## src/rtl/pipeline_pkg.sv

```systemverilog
// rtl/pipeline_pkg.sv - shared stage record, forwarding encodings and match helper for hazard_stall_unit
package pipeline_pkg;

    localparam int REG_W = 4;
    localparam logic [REG_W-1:0] PC_REG = 4'hF;

    localparam logic [1:0] FWD_RF  = 2'b00;
    localparam logic [1:0] FWD_EX  = 2'b01;
    localparam logic [1:0] FWD_MEM = 2'b10;
    localparam logic [1:0] FWD_WB  = 2'b11;

    typedef struct packed {
        logic             valid;
        logic [REG_W-1:0] rd;
        logic             rf_e;
        logic             load;
    } stage_rec_t;

    // PC reads are never forwarded from, nor stalled on, a younger producer
    function automatic logic stage_match(
        input logic             use_src,
        input logic [REG_W-1:0] src,
        input stage_rec_t       stage,
        input logic [REG_W-1:0] pc_idx
    );
        return use_src && stage.valid && stage.rf_e && (stage.rd == src) && (src != pc_idx);
    endfunction

endpackage

```

## src/rtl/hazard_stall_unit_if.sv

```systemverilog
// rtl/hazard_stall_unit_if.sv - ID-stage operand bundle and hazard control outputs
interface hazard_stall_unit_if #(
    parameter int REG_W = 4
);
    logic             id_valid;
    logic [REG_W-1:0] id_rn;
    logic [REG_W-1:0] id_rm;
    logic [REG_W-1:0] id_rd;
    logic             id_use_rn;
    logic             id_use_rm;
    logic             id_use_rd;
    logic             id_rf_e;
    logic             id_load;

    logic             nop_sel;
    logic             pc_le;
    logic             ifid_le;
    logic [1:0]       fwd_a;
    logic [1:0]       fwd_b;
    logic [1:0]       fwd_c;

    modport master (
        output id_valid, id_rn, id_rm, id_rd, id_use_rn, id_use_rm, id_use_rd, id_rf_e, id_load,
        input  nop_sel, pc_le, ifid_le, fwd_a, fwd_b, fwd_c
    );

    modport slave (
        input  id_valid, id_rn, id_rm, id_rd, id_use_rn, id_use_rm, id_use_rd, id_rf_e, id_load,
        output nop_sel, pc_le, ifid_le, fwd_a, fwd_b, fwd_c
    );

endinterface

```

## src/rtl/fwd_select.sv

```systemverilog
// rtl/fwd_select.sv - forwarding source select for one ID operand, youngest producer first
module fwd_select
    import pipeline_pkg::*;
#(
    parameter logic [pipeline_pkg::REG_W-1:0] PC_IDX = pipeline_pkg::PC_REG
) (
    input  logic                           id_valid,
    input  logic                           use_src,
    input  logic [pipeline_pkg::REG_W-1:0] src,
    input  stage_rec_t                     ex,
    input  stage_rec_t                     mem,
    input  stage_rec_t                     wb,
    output logic [1:0]                     sel
);

    always_comb begin
        sel = FWD_RF;
        if (id_valid) begin
            // a load in EX has no data yet; the stall covers it
            if (stage_match(use_src, src, ex, PC_IDX) && !ex.load) begin
                sel = FWD_EX;
            end else if (stage_match(use_src, src, mem, PC_IDX)) begin
                sel = FWD_MEM;
            end else if (stage_match(use_src, src, wb, PC_IDX)) begin
                sel = FWD_WB;
            end
        end
    end

endmodule

```

## src/rtl/hazard_stall_unit.sv

```systemverilog
// rtl/hazard_stall_unit.sv - load-use stall and forwarding control; HAZARD_STATS_EN adds stall_count
module hazard_stall_unit #(
    parameter int               REG_W  = pipeline_pkg::REG_W,
    parameter logic [REG_W-1:0] PC_REG = pipeline_pkg::PC_REG
) (
    input  logic                clk,
    input  logic                reset,
    hazard_stall_unit_if.slave  hz
`ifdef HAZARD_STATS_EN
    ,
    output logic [15:0]         stall_count
`endif
);
    import pipeline_pkg::*;

    stage_rec_t       ex_q;
    stage_rec_t       mem_q;
    stage_rec_t       wb_q;
    stage_rec_t       id_rec;
    logic             stall;
    logic [REG_W-1:0] src_idx [3];
    logic             src_use [3];
    logic [1:0]       src_sel [3];

    assign id_rec = '{valid: hz.id_valid, rd: hz.id_rd, rf_e: hz.id_rf_e, load: hz.id_load};

    assign src_idx[0] = hz.id_rn;
    assign src_idx[1] = hz.id_rm;
    assign src_idx[2] = hz.id_rd;
    assign src_use[0] = hz.id_use_rn;
    assign src_use[1] = hz.id_use_rm;
    assign src_use[2] = hz.id_use_rd;

    always_comb begin
        stall = 1'b0;
        if (hz.id_valid && ex_q.load) begin
            for (int i = 0; i < 3; i++) begin
                if (stage_match(src_use[i], src_idx[i], ex_q, PC_REG)) begin
                    stall = 1'b1;
                end
            end
        end
    end

    assign hz.nop_sel = stall;
    assign hz.pc_le   = ~stall;
    assign hz.ifid_le = ~stall;

    always_ff @(posedge clk or posedge reset) begin
        if (reset) begin
            ex_q  <= '0;
            mem_q <= '0;
            wb_q  <= '0;
        end else begin
            wb_q  <= mem_q;
            mem_q <= ex_q;
            ex_q  <= stall ? stage_rec_t'('0) : id_rec;
        end
    end

    genvar g;
    generate
        for (g = 0; g < 3; g++) begin : g_fwd
            fwd_select #(.PC_IDX(PC_REG)) u_fwd (
                .id_valid (hz.id_valid),
                .use_src  (src_use[g]),
                .src      (src_idx[g]),
                .ex       (ex_q),
                .mem      (mem_q),
                .wb       (wb_q),
                .sel      (src_sel[g])
            );
        end
    endgenerate

    assign hz.fwd_a = src_sel[0];
    assign hz.fwd_b = src_sel[1];
    assign hz.fwd_c = src_sel[2];

`ifdef HAZARD_STATS_EN
    always_ff @(posedge clk or posedge reset) begin
        if (reset) begin
            stall_count <= '0;
        end else if (stall && (stall_count != 16'hFFFF)) begin
            stall_count <= stall_count + 16'd1;
        end
    end
`endif

endmodule
```

## src/flat_wrapper.sv

```systemverilog
// flat-port wrapper written by rule: the top's interface ports become plain ports
module hazard_stall_unit_flat import pipeline_pkg::*;
#(
    parameter int               REG_W  = pipeline_pkg::REG_W,
    parameter logic [REG_W-1:0] PC_REG = pipeline_pkg::PC_REG
)
  (clk, reset, hz_id_valid, hz_id_rn, hz_id_rm, hz_id_rd, hz_id_use_rn, hz_id_use_rm, hz_id_use_rd, hz_id_rf_e, hz_id_load, hz_nop_sel, hz_pc_le, hz_ifid_le, hz_fwd_a, hz_fwd_b, hz_fwd_c);
  hazard_stall_unit_if #(.REG_W(REG_W)) hz_i ();
  input  logic clk;
  input  logic reset;
  input wire logic [$bits(hz_i.id_valid)-1:0] hz_id_valid;
  input wire logic [$bits(hz_i.id_rn)-1:0] hz_id_rn;
  input wire logic [$bits(hz_i.id_rm)-1:0] hz_id_rm;
  input wire logic [$bits(hz_i.id_rd)-1:0] hz_id_rd;
  input wire logic [$bits(hz_i.id_use_rn)-1:0] hz_id_use_rn;
  input wire logic [$bits(hz_i.id_use_rm)-1:0] hz_id_use_rm;
  input wire logic [$bits(hz_i.id_use_rd)-1:0] hz_id_use_rd;
  input wire logic [$bits(hz_i.id_rf_e)-1:0] hz_id_rf_e;
  input wire logic [$bits(hz_i.id_load)-1:0] hz_id_load;
  output wire logic [$bits(hz_i.nop_sel)-1:0] hz_nop_sel;
  output wire logic [$bits(hz_i.pc_le)-1:0] hz_pc_le;
  output wire logic [$bits(hz_i.ifid_le)-1:0] hz_ifid_le;
  output wire logic [$bits(hz_i.fwd_a)-1:0] hz_fwd_a;
  output wire logic [$bits(hz_i.fwd_b)-1:0] hz_fwd_b;
  output wire logic [$bits(hz_i.fwd_c)-1:0] hz_fwd_c;
  assign hz_i.id_valid = hz_id_valid;
  assign hz_i.id_rn = hz_id_rn;
  assign hz_i.id_rm = hz_id_rm;
  assign hz_i.id_rd = hz_id_rd;
  assign hz_i.id_use_rn = hz_id_use_rn;
  assign hz_i.id_use_rm = hz_id_use_rm;
  assign hz_i.id_use_rd = hz_id_use_rd;
  assign hz_i.id_rf_e = hz_id_rf_e;
  assign hz_i.id_load = hz_id_load;
  assign hz_nop_sel = hz_i.nop_sel;
  assign hz_pc_le = hz_i.pc_le;
  assign hz_ifid_le = hz_i.ifid_le;
  assign hz_fwd_a = hz_i.fwd_a;
  assign hz_fwd_b = hz_i.fwd_b;
  assign hz_fwd_c = hz_i.fwd_c;
  hazard_stall_unit #(.REG_W(REG_W), .PC_REG(PC_REG)) u_core (.clk(clk), .reset(reset), .hz(hz_i));
endmodule
```

## config.mk

```make
export PLATFORM = ihp-sg13g2
export DESIGN_NAME = hazard_stall_unit_flat
export DESIGN_NICKNAME = d
export VERILOG_FILES = /design/src/rtl/pipeline_pkg.sv /design/src/rtl/hazard_stall_unit_if.sv /design/src/rtl/fwd_select.sv /design/src/rtl/hazard_stall_unit.sv /design/src/flat_wrapper.sv
export SDC_FILE = /design/constraint.sdc
export NUM_CORES = 1
export LEC_CHECK = 0
export ABC_AREA = 1
export BUFFER_PORTS_ARGS = -buffer_cell sg13g2_buf_2
export CAP_MARGIN = 40
export CORE_MARGIN = 25
export CORE_UTILIZATION = 36
export DETAILED_ROUTE_END_ITERATION = 16
export GPL_TIMING_DRIVEN = 0
export PLACE_DENSITY = 0.65
export SLEW_MARGIN = 20
export SYNTH_ARGS = -nofsm -noshare
export SYNTH_HDL_FRONTEND = slang
export SYNTH_SLANG_ARGS = --single-unit
```

## constraint.sdc

```tcl
create_clock -name clk -period 0.95 [get_ports clk]
set_input_delay 0.0475 -clock clk [delete_from_list [all_inputs] [get_ports clk]]
set_output_delay 0.0475 -clock clk [all_outputs]
set_load 0.01 [all_outputs]
```

==> results of run 1 <==
-- cell usage after synthesis --
library cell and instances:
nor2_2 2, o21ai_1 3, nor3_1 4, inv_1 13, a21oi_1 5, dfrbpq_1 19, a21oi_2 6, nor4_1 1
nor2b_1 5, xor2_1 4, xnor2_1 31, buf_1 1, nor2_1 16, inv_2 2, nand2_1 25, nand2b_1 2
nand3_1 8, buf_8 1, nand2_2 6
-- through the flow --
stage	utilization	hold WS, ps	cell area [um^2]
final	0.468	8.82	2790
after global routing	0.468	5.29	2790
after CTS	0.465	1.35	2770
after detailed placement	0.430	196	2560
after global placement	0.426	195	2540
after floorplan	-	127	2280
-- worst max path at each step --
stage / from / end / slack [ps] / depth (start not counted)
after detailed placement: u_core.ex_q[2]$_DFF_PP0_ / hz_pc_le / -60 / 9
after floorplan: u_core.ex_q[4]$_DFF_PP0_ / hz_pc_le / 110 / 8
final: u_core.ex_q[1]$_DFF_PP0_ / hz_pc_le / -150 / 9
after global routing: u_core.ex_q[6]$_DFF_PP0_ / hz_pc_le / -250 / 9
after global placement: u_core.ex_q[2]$_DFF_PP0_ / hz_pc_le / -50 / 9
after CTS: u_core.ex_q[1]$_DFF_PP0_ / hz_pc_le / -200 / 10
-- timing repair --
item	in CTS	in global routing
hold buffers	0	1
resized for setup	26	5
endpoints found under the setup margin	10	16
endpoints found under the hold margin	0	1
setup buffers	4	2
pin swaps	12	8
-- critical path: stages (launching register included) --
cell and delay, ps:
dfrbpq_1 190, nand2_2 80, nor2b_1 70, nand2_1 70, nor2_2 70, nand2_2 60, nand3_1 100, nand2_2 80
buf_1 70, buf_2 80
-- state kept, by name, indices dropped and copies added, names as in the netlist --
name          count
u_core.mem_q      6
u_core.wb_q       6
u_core.ex_q       7
-- power by group --
| part | switching [uW] | total (uW) | internal [uW] |
|---|---|---|---|
| Combinational | 126 | 239 | 113 |
| Sequential | 27.5 | 1140 | 1110 |
| Clock | 184 | 381 | 197 |
| Total | 337 | 1760 | 1420 |
-- cell type report --
type,instances,area [um^2],share of cell area
buffer,1,7.26,0.00261
clock buffer,5,72.6,0.0261
clock inverter,1,5.44,0.00195
inverter,15,87.1,0.0313
multi-input combinational,118,1300,0.466
sequential,19,953,0.342
timing repair buffer,37,363,0.130
-- metal layers --
| layer | wire [um] | track usage | vias to the layer above |
|---|---|---|---|
| Metal4 | 20 | 0 | 0 |
| Metal5 | 0 | 0 | - |
| Metal1 | - | - | 577 |
| Metal3 | 2070 | 0.0651 | 8 |
| Metal2 | 2640 | 0.0943 | 431 |
-- cell families (layout without fill, tap and decap cells) --
logic type / after synthesis / count (layout)
AO/OA/AOI/OAI: 14 / 14
XOR/XNOR: 35 / 35
buffers and inverters: 17 / 59
flip-flops: 19 / 19
AND/OR/NAND/NOR: 69 / 69
==> run_results.csv, run 1 <==
group,metric,value,unit
run_status,status,"finished with violations",
run_status,violations,"setup timing",
sta,worst_slack,-153,ps
sta,fin_skew,4.34,ps
synthesis,syn-num-nets,174,
detailed_routing,drt_pass1_iterations,4,
critical_path,reg2reg_depth,7,
sta,tightest_slew,229,ps
floorplan,num_tap_cells,0,
min_path,worstHoldStart,"hz_id_rf_e",
cts,cts_tree,"done",
place,gp_congestion,0.472,
place,dp_cells,185,
power_and_ir_drop,power_density,631,mW/mm^2
floorplan,core-area,0.00595,mm^2
sta,finalSetupViolations,16,
grt,grt_max_degree,9,
synthesis,synthSimpleGateAreaFrac,0.249,
synthesis,synth_area_leaders,"dfrbpq_1, xnor2_1, nand2_1",
min_path,min_delay_worst_endpoint,"u_core.ex_q[1]$_DFF_PP0_",
critical_path,timing.rr.end,"u_core.ex_q[6]$_DFF_PP0_",
sta,rsz0062_at_grt,"true",
job,maxCapViolations,0,
cts,clkSinkCount,19,
floorplan,start_util,0.384,
min_path,hp-class,"in2reg",
sta,fin_tns_setup,-1500,ps
synthesis,syn_area_per_cell,14.8,um^2
grt,grt_pass1_vias,1112,
floorplan,pin_count,29,
synthesis,synth-compound-area-share,0.0700,
final_layout,layoutNonFillerInstCount,196,
critical_path,worstSetupPathType,"reg2out",
synthesis,synth_seq_cells,19,
detailed_routing,routed_wl,4730,um
floorplan,die_h,130,um
detailed_routing,drcViolationCount,0,
synthesis,ys_seq_area_frac,0.408,
cts,clk_latency,190,ps
place,pre_cts_slack,-56.6,ps
final_layout,drive_gt1_frac,0.393,
floorplan,dieWidth,130,um
final_layout,n_antenna_cell,0,
final_layout,fillers,384,
sta,drv_slew,0,
cts,cts_made_buffers,5,
sta,fmax,907,MHz
synthesis,muxShareOfSynthArea,0,
cts,clkTransAtPathRegs,40,ps
critical_path,critPathMaxFanout,3,
grt,grt_usage,0.0391,
place,io_buffers,28,
final_layout,mostFrequentLayoutCells,"xnor2_1, buf_2, nand2_1",
synthesis,synth_cell_types,19,
detailed_routing,drt-wirelength-per-cell,24.1,um
sta,period_minus_slack,1100,ps
synthesis,yosys.area.top_type,"dfrbpq_1",
critical_path,r2r_slack,-110,ps
synthesis,synth-xor-area-share,0.223,
synthesis,yosys.area.top_type_share,0.408,
sta,slew-limit-headroom,0.909,
floorplan,core.rowCount,20,
critical_path,cp-end-kind,"output pin",
power_and_ir_drop,power,1760,uW
cts,clockRootBuffer,"buf_4",
detailed_routing,viasPerCell,5.18,
min_path,hold_depth,3,
sta,drv_fanout,0,
grt,antenna_found_initial,0,
sta,finalHoldViolCount,0,
synthesis,synth_area,0.00228,mm^2
critical_path,startpoint_type,"flop",
power_and_ir_drop,ir_worst_vdd,7660,uV
cts,htreeDepth,2,
synthesis,syn_inst,154,
final_layout,final_common_cell,"xnor2_1",
critical_path,r2r_start,"u_core.ex_q[2]$_DFF_PP0_",
sta,min_period_over_period,1.16,
grt,grt_pass1_wl,7340,um
final_layout,area_delta_synth_final,22.0,%
detailed_routing,drt_iter0_drc,26,
grt,gr-total-overflow,0,
cts,cts_buffer_depth,2,
synthesis,ys_warn_count,1,
detailed_routing,drtAntennaViolNets,0,
critical_path,cp_data_arrival_time,1060,ps
critical_path,required,900,ps
synthesis,synth_comb_area_leader,"simple AND/OR/NAND/NOR gates",
place,dp_hpwl,3800,um
final_layout,fin_nets,217,
power_and_ir_drop,p_leak,0.208,uW
floorplan,die_area,0.0168,mm^2
detailed_routing,num_vias,1016,
No activity file was read; power rests on OpenSTA's default activity.
==> run 2: changes to the inputs <==
Clock period 0.95 ns to 1.1 ns, I/O delays scaled along.
==> run_results.csv, run 2 (same netlist as run 1, synthesis figures left out) <==
group,metric,value,unit
final_layout,area_delta_synth_final,19.5,%
floorplan,core.rowCount,20,
floorplan,dieWidth,130,um
sta,rsz0062_at_grt,"true",
place,gp_congestion,0.472,
detailed_routing,wl_metal3,2060,um
final_layout,mostFrequentLayoutCells,"xnor2_1, buf_2, nand2_1",
critical_path,cp_top_family,"simple AND/OR/NAND/NOR gates",
power_and_ir_drop,clock_power_share,0.217,
critical_path,startpoint_type,"flop",
grt,antenna_found_initial,0,
detailed_routing,drcViolationCount,0,
grt,grt_usage,0.0386,
cts,clk_latency,190,ps
sta,fin_skew,5.04,ps
sta,min_period_over_period,1.01,
cts,htreeDepth,2,
sta,period_minus_slack,1110,ps
detailed_routing,route.metal4.wl,34,um
cts,ctsHoldBuffers,0,
sta,finalHoldViolCount,0,
critical_path,slowest_stage,"dfrbpq_1",
final_layout,fillers,385,
power_and_ir_drop,power_frac_comb,0.132,
detailed_routing,drtAntennaViolNets,0,
grt,grt_pass1_vias,1102,
grt,grt_pass1_wl,7230,um
place,dp_hpwl,3800,um
cts,clkSinkCount,19,
final_layout,design_area,0.00273,mm^2
floorplan,pin_count,29,
power_and_ir_drop,ir_worst_vdd,6540,uV
power_and_ir_drop,switching_share,0.191,
place,dp_cells,185,
detailed_routing,viasPerCell,5.32,
critical_path,r2r_slack,10,ps
cts,cts_made_buffers,5,
detailed_routing,drt_pass1_iterations,4,
grt,gr-total-overflow,0,
detailed_routing,drt_iter0_drc,21,
power_and_ir_drop,internal-power,1220,uW
final_layout,top_register,"u_core.ex_q",
floorplan,die_area,0.0168,mm^2
detailed_routing,top_layer,"Metal4",
detailed_routing,num_vias,1026,
final_layout,final_common_cell,"xnor2_1",
place,post_dp_cell_area,0.00256,mm^2
final_layout,reg.largest.list,"u_core.ex_q (7), u_core.mem_q (6), u_core.wb_q (6)",
final_layout,drive_gt1_frac,0.373,
power_and_ir_drop,power_density,553,mW/mm^2
final_layout,n_antenna_cell,0,
sta,fin_tns_setup,-8.88,ps
cts,clockRootBuffer,"buf_4",
sta,drv_fanout,0,
floorplan,core-area,0.00595,mm^2
critical_path,timing.rr.end,"u_core.ex_q[6]$_DFF_PP0_",
critical_path,required,1040,ps
critical_path,worstSetupPathType,"reg2out",
detailed_routing,routed_wl,4660,um
critical_path,path_buf_inv,2,
final_layout,multi_input_area,0.00129,mm^2
sta,slew-limit-headroom,0.907,
power_and_ir_drop,power,1510,uW
power_and_ir_drop,pwr-share-seq,0.651,
min_path,hp-class,"in2reg",
cts,cts_tree,"done",
critical_path,crit_top_cell,"nand2_2",
cts,cts_buffer_depth,2,
critical_path,max_stage_delay,190,ps
run_status,status,"finished with violations",
final_layout,fin_nets,214,
job,maxCapViolations,0,
sta,finalSetupViolations,1,
final_layout,register_area,951,um^2
critical_path,critPathMaxFanout,3,
cts,clkTransAtPathRegs,40,ps
sta,fmax,902,MHz
detailed_routing,drt-wirelength-per-cell,24.1,um
sta,drv_slew,0,
final_layout,largest_reg_flops,7,
critical_path,cp.depth,9,
critical_path,crit_path_start,"u_core.ex_q[1]$_DFF_PP0_",
place,io_buffers,28,
floorplan,num_tap_cells,0,
floorplan,die_h,130,um
detailed_routing,wl_metal2,2560,um
final_layout,layoutNonFillerInstCount,193,
power_and_ir_drop,p_leak,0.211,uW
critical_path,cp-end-kind,"output pin",
floorplan,start_util,0.384,
critical_path,reg2reg_depth,8,
power_and_ir_drop,p_switching,288,uW
critical_path,cp_data_arrival_time,1050,ps
critical_path,r2r_start,"u_core.ex_q[1]$_DFF_PP0_",
sta,worst_slack,-8.88,ps
run_status,violations,"setup timing",
grt,grt_max_degree,9,
sta,tightest_slew,233,ps
critical_path,endpoint,"hz_pc_le",
critical_path,crit_chain,"nand2_2 > nor2b_1 > nand2_1 > nor2_2 > nand2_2 > nand3_1 > nand2_2 > buf_1 > buf_2",
## run 2: layout make-up
class	instances	share of cell area
Multi-Input combinational cell	118	0.473
Sequential cell	19	0.349
Timing Repair Buffer	34	0.115
Inverter	15	0.0319
Clock buffer	5	0.0266
Buffer	1	0.00266
Clock inverter	1	0.00200
## run 2: repair_timing
action / CTS / global route
setup endpoints to repair: 6 / 16
setup buffers: 2 / 1
resized for setup: 8 / 14
pin swaps: 7 / 3
## run 2: worst min-delay path: stages
cell     delay, ps
buf_2           60
inv_1           40
a21oi_2         20
## run 2: stage by stage
stage / setup WS (ps) / hold WS, ps / util
after floorplan: 249 / 134 / -
after global placement: 96.8 / 195 / 0.426
after detailed placement: 85.9 / 196 / 0.430
after CTS: -54.5 / 8.86 / 0.450
after global routing: -105 / 2.17 / 0.458
final: -8.88 / 15.5 / 0.458
## run 2: power groups by stage
| stage | sequential [uW] | clock, uW | combinational, uW |
|---|---|---|---|
| after floorplan | 973 | 0 | 119 |
| after global placement | 980 | 0 | 181 |
| after detailed placement | 981 | 0 | 187 |
| after CTS | 975 | 334 | 192 |
| after global routing | 984 | 362 | 222 |
| final | 981 | 327 | 200 |
## run 2: worst min path at each step
stage / slack (ps) / end / cells after the start / start
6_report: 20 / u_core.ex_q[0]$_DFF_PP0_ / 3 / hz_id_load
3_3_place_gp: 190 / u_core.wb_q[1]$_DFF_PP0_ / 0 / u_core.mem_q[1]$_DFF_PP0_
4_1_cts: 9 / u_core.ex_q[0]$_DFF_PP0_ / 3 / hz_id_load
3_5_place_dp: 200 / u_core.wb_q[6]$_DFF_PP0_ / 0 / u_core.mem_q[6]$_DFF_PP0_
2_1_floorplan: 130 / u_core.ex_q[5]$_DFF_PP0_ / 2 / hz_id_rd[3]
5_1_grt: 2 / u_core.ex_q[0]$_DFF_PP0_ / 3 / hz_id_load
## run 2: per-layer routing
layer / global-route usage / vias up
Metal1: - / 571
Metal2: 0.0925 / 442
Metal3: 0.0647 / 13
Metal4: 0 / 0
Metal5: 0 / -
==> run 3: changes to the inputs <==
Settings changed: ABC_AREA 1 to not set, CELL_PAD_IN_SITES_DETAIL_PLACEMENT set to 0, CELL_PAD_IN_SITES_GLOBAL_PLACEMENT set to 1, PLACE_DENSITY 0.65 to 0.78.
==> run_results.csv, run 3 <==
group,metric,value,unit
place,io_buffers,28,
synthesis,synth_cell_types,20,
synthesis,syn-num-nets,132,
cts,cts_tree,"done",
critical_path,r2r_slack,20,ps
place,dp_cells,143,
sta,period_minus_slack,1190,ps
critical_path,critPathMaxFanout,4,
sta,tightest_slew,223,ps
critical_path,cp_data_arrival_time,1130,ps
synthesis,ys_seq_area_frac,0.464,
min_path,worstHoldStart,"hz_id_rf_e",
synthesis,yosys.area.top_type_share,0.464,
grt,antenna_found_initial,0,
sta,finalHoldViolCount,0,
power_and_ir_drop,ir_worst_vdd,6070,uV
power_and_ir_drop,p_leak,0.187,uW
place,pre_cts_slack,-52.3,ps
sta,finalSetupViolations,7,
synthesis,syn_inst,112,
final_layout,fin_nets,176,
run_status,status,"finished with violations",
final_layout,mostFrequentLayoutCells,"xnor2_1, buf_2, dfrbpq_2",
power_and_ir_drop,power_density,582,mW/mm^2
grt,gr-total-overflow,0,
sta,drv_slew,0,
final_layout,largest_reg_flops,7,
critical_path,cp-end-kind,"output pin",
floorplan,die_h,125,um
grt,grt_pass1_vias,1003,
floorplan,core-area,0.00531,mm^2
sta,fin_skew,4.01,ps
min_path,hp-class,"in2reg",
detailed_routing,num_vias,940,
critical_path,required,1040,ps
critical_path,timing.rr.end,"u_core.ex_q[0]$_DFF_PP0_",
sta,min_period_over_period,1.08,
detailed_routing,viasPerCell,6.06,
final_layout,fillers,313,
synthesis,ys_warn_count,1,
synthesis,synth-main-ff-cell,"dfrbpq_1",
synthesis,synth_seq_cells,19,
detailed_routing,drcViolationCount,0,
min_path,hold_depth,2,
floorplan,start_util,0.378,
cts,ctsHoldBuffers,0,
min_path,min_delay_worst_endpoint,"u_core.ex_q[1]$_DFF_PP0_",
sta,fmax,843,MHz
job,maxCapViolations,0,
synthesis,synth_area,0.00200,mm^2
synthesis,syn_area_per_cell,17.9,um^2
sta,drv_fanout,0,
grt,grt_max_degree,9,
final_layout,area_delta_synth_final,25.8,%
floorplan,pin_count,29,
floorplan,num_tap_cells,0,
synthesis,synth_common_cells,"xnor2_1, dfrbpq_1, nor2b_1",
grt,grt_pass1_wl,6750,um
floorplan,die_area,0.0155,mm^2
cts,cts_made_buffers,5,
final_layout,n_antenna_cell,0,
critical_path,slowest_stage,"dfrbpq_2",
final_layout,top_register,"u_core.ex_q",
critical_path,startpoint_type,"flop",
final_layout,drive_gt1_frac,0.387,
cts,clkSinkCount,19,
critical_path,worstSetupPathType,"reg2out",
detailed_routing,drt-wirelength-per-cell,28.6,um
critical_path,reg2reg_depth,7,
grt,grt_usage,0.0406,
place,gp_congestion,0.496,
synthesis,synth_area_leaders,"dfrbpq_1, xnor2_1, xor2_1",
sta,slew-limit-headroom,0.911,
detailed_routing,drt_iter0_drc,30,
detailed_routing,routed_wl,4430,um
final_layout,reg.largest.list,"u_core.ex_q (7), u_core.mem_q (6), u_core.wb_q (6)",
floorplan,core.rowCount,19,
floorplan,dieWidth,125,um
final_layout,layoutNonFillerInstCount,155,
critical_path,max_stage_delay,220,ps
cts,clk_latency,190,ps
cts,cts_buffer_depth,2,
detailed_routing,drt_pass1_iterations,4,
cts,clkTransAtPathRegs,40,ps
detailed_routing,drtAntennaViolNets,0,
sta,worst_slack,-86.0,ps
synthesis,yosysMostFrequentCell,"xnor2_1",
place,dp_hpwl,3550,um
sta,rsz0062_at_grt,"true",
critical_path,crit_chain,"xnor2_1 > and4_1 > a22oi_1 > a21oi_2 > inv_2 > buf_1 > buf_2",
critical_path,r2r_start,"u_core.ex_q[3]$_DFF_PP0_",
cts,clockRootBuffer,"buf_4",
synthesis,yosys.area.top_type,"dfrbpq_1",
run_status,violations,"setup timing",
cts,htreeDepth,2,
## run 3: worst max path at each step
stage,start,endpoint,slack (ps),cells past startpoint
after floorplan,u_core.ex_q[5]$_DFF_PP0_,hz_pc_le,110,6
after global placement,u_core.ex_q[2]$_DFF_PP0_,hz_pc_le,-30,7
after detailed placement,u_core.ex_q[2]$_DFF_PP0_,hz_pc_le,-50,7
after CTS,u_core.ex_q[3]$_DFF_PP0_,hz_pc_le,-90,7
after global routing,u_core.ex_q[3]$_DFF_PP0_,hz_pc_le,-180,7
final,u_core.ex_q[3]$_DFF_PP0_,hz_pc_le,-90,7
## run 3: power by group
group	internal, uW	switching, uW	total (uW)
clock network	169	145	314
logic	83.5	85.5	169
registers	959	25.9	985
## run 3: through the flow
| stage | total power [uW] | setup TNS (ps) | instance area (um^2) | hold WS, ps | util |
|---|---|---|---|---|---|
| final | 1470 | -385 | 2520 | 16.0 | 0.475 |
| after global routing | 1530 | -1450 | 2520 | 2.04 | 0.475 |
| after CTS | 1480 | -413 | 2520 | 8.07 | 0.475 |
| after detailed placement | 1140 | -52.3 | 2280 | 196 | 0.430 |
| after global placement | 1130 | -26.9 | 2260 | 196 | 0.425 |
| after floorplan | 1070 | 0 | 2000 | 145 | - |
## run 3: timing repair
item | in CTS | in global routing
gates cloned | 0 | 0
setup buffers | 6 | 0
pin swaps | 15 | 10
setup endpoints to repair | 9 | 15
resized for setup | 22 | 1
endpoints found under the hold margin | 0 | 0
## run 3: per-layer routing
| metal | share of wire | global-route usage | up-vias | wire length, um |
|---|---|---|---|---|
| Metal1 | - | - | 484 | - |
| Metal2 | 0.52 | 0.102 | 434 | 2300 |
| Metal3 | 0.46 | 0.0643 | 22 | 2020 |
| Metal4 | 0.025 | 0 | 0 | 109 |
| Metal5 | 0 | 0 | - | 0 |
## run 3: critical path, delay by kind of cell (launching register included)
family	cells	cell delay, ps
AO/OA/AOI/OAI	2	240
flip-flops	1	220
AND/OR/NAND/NOR	1	210
buffers and inverters	3	180
XOR/XNOR	1	100
## run 3: logic make-up after synthesis
| family | share of synthesized area |
|---|---|
| AOI/OAI and AO/OA | 0.0443 |
| xor gates and xnor gates | 0.261 |
| buffers and inverters | 0.0118 |
| and+or+nand+nor | 0.219 |
| DFF | 0.464 |
## run 3: layout make-up
type	count	area [um^2]	area share
Multi-Input combinational cell	89	1130	0.447
Inverter	3	18.1	0.00719
Clock inverter	1	5.44	0.00216
Timing Repair Buffer	37	339	0.135
Sequential cell	19	953	0.378
Clock buffer	5	72.6	0.0288
Buffer	1	7.26	0.00288
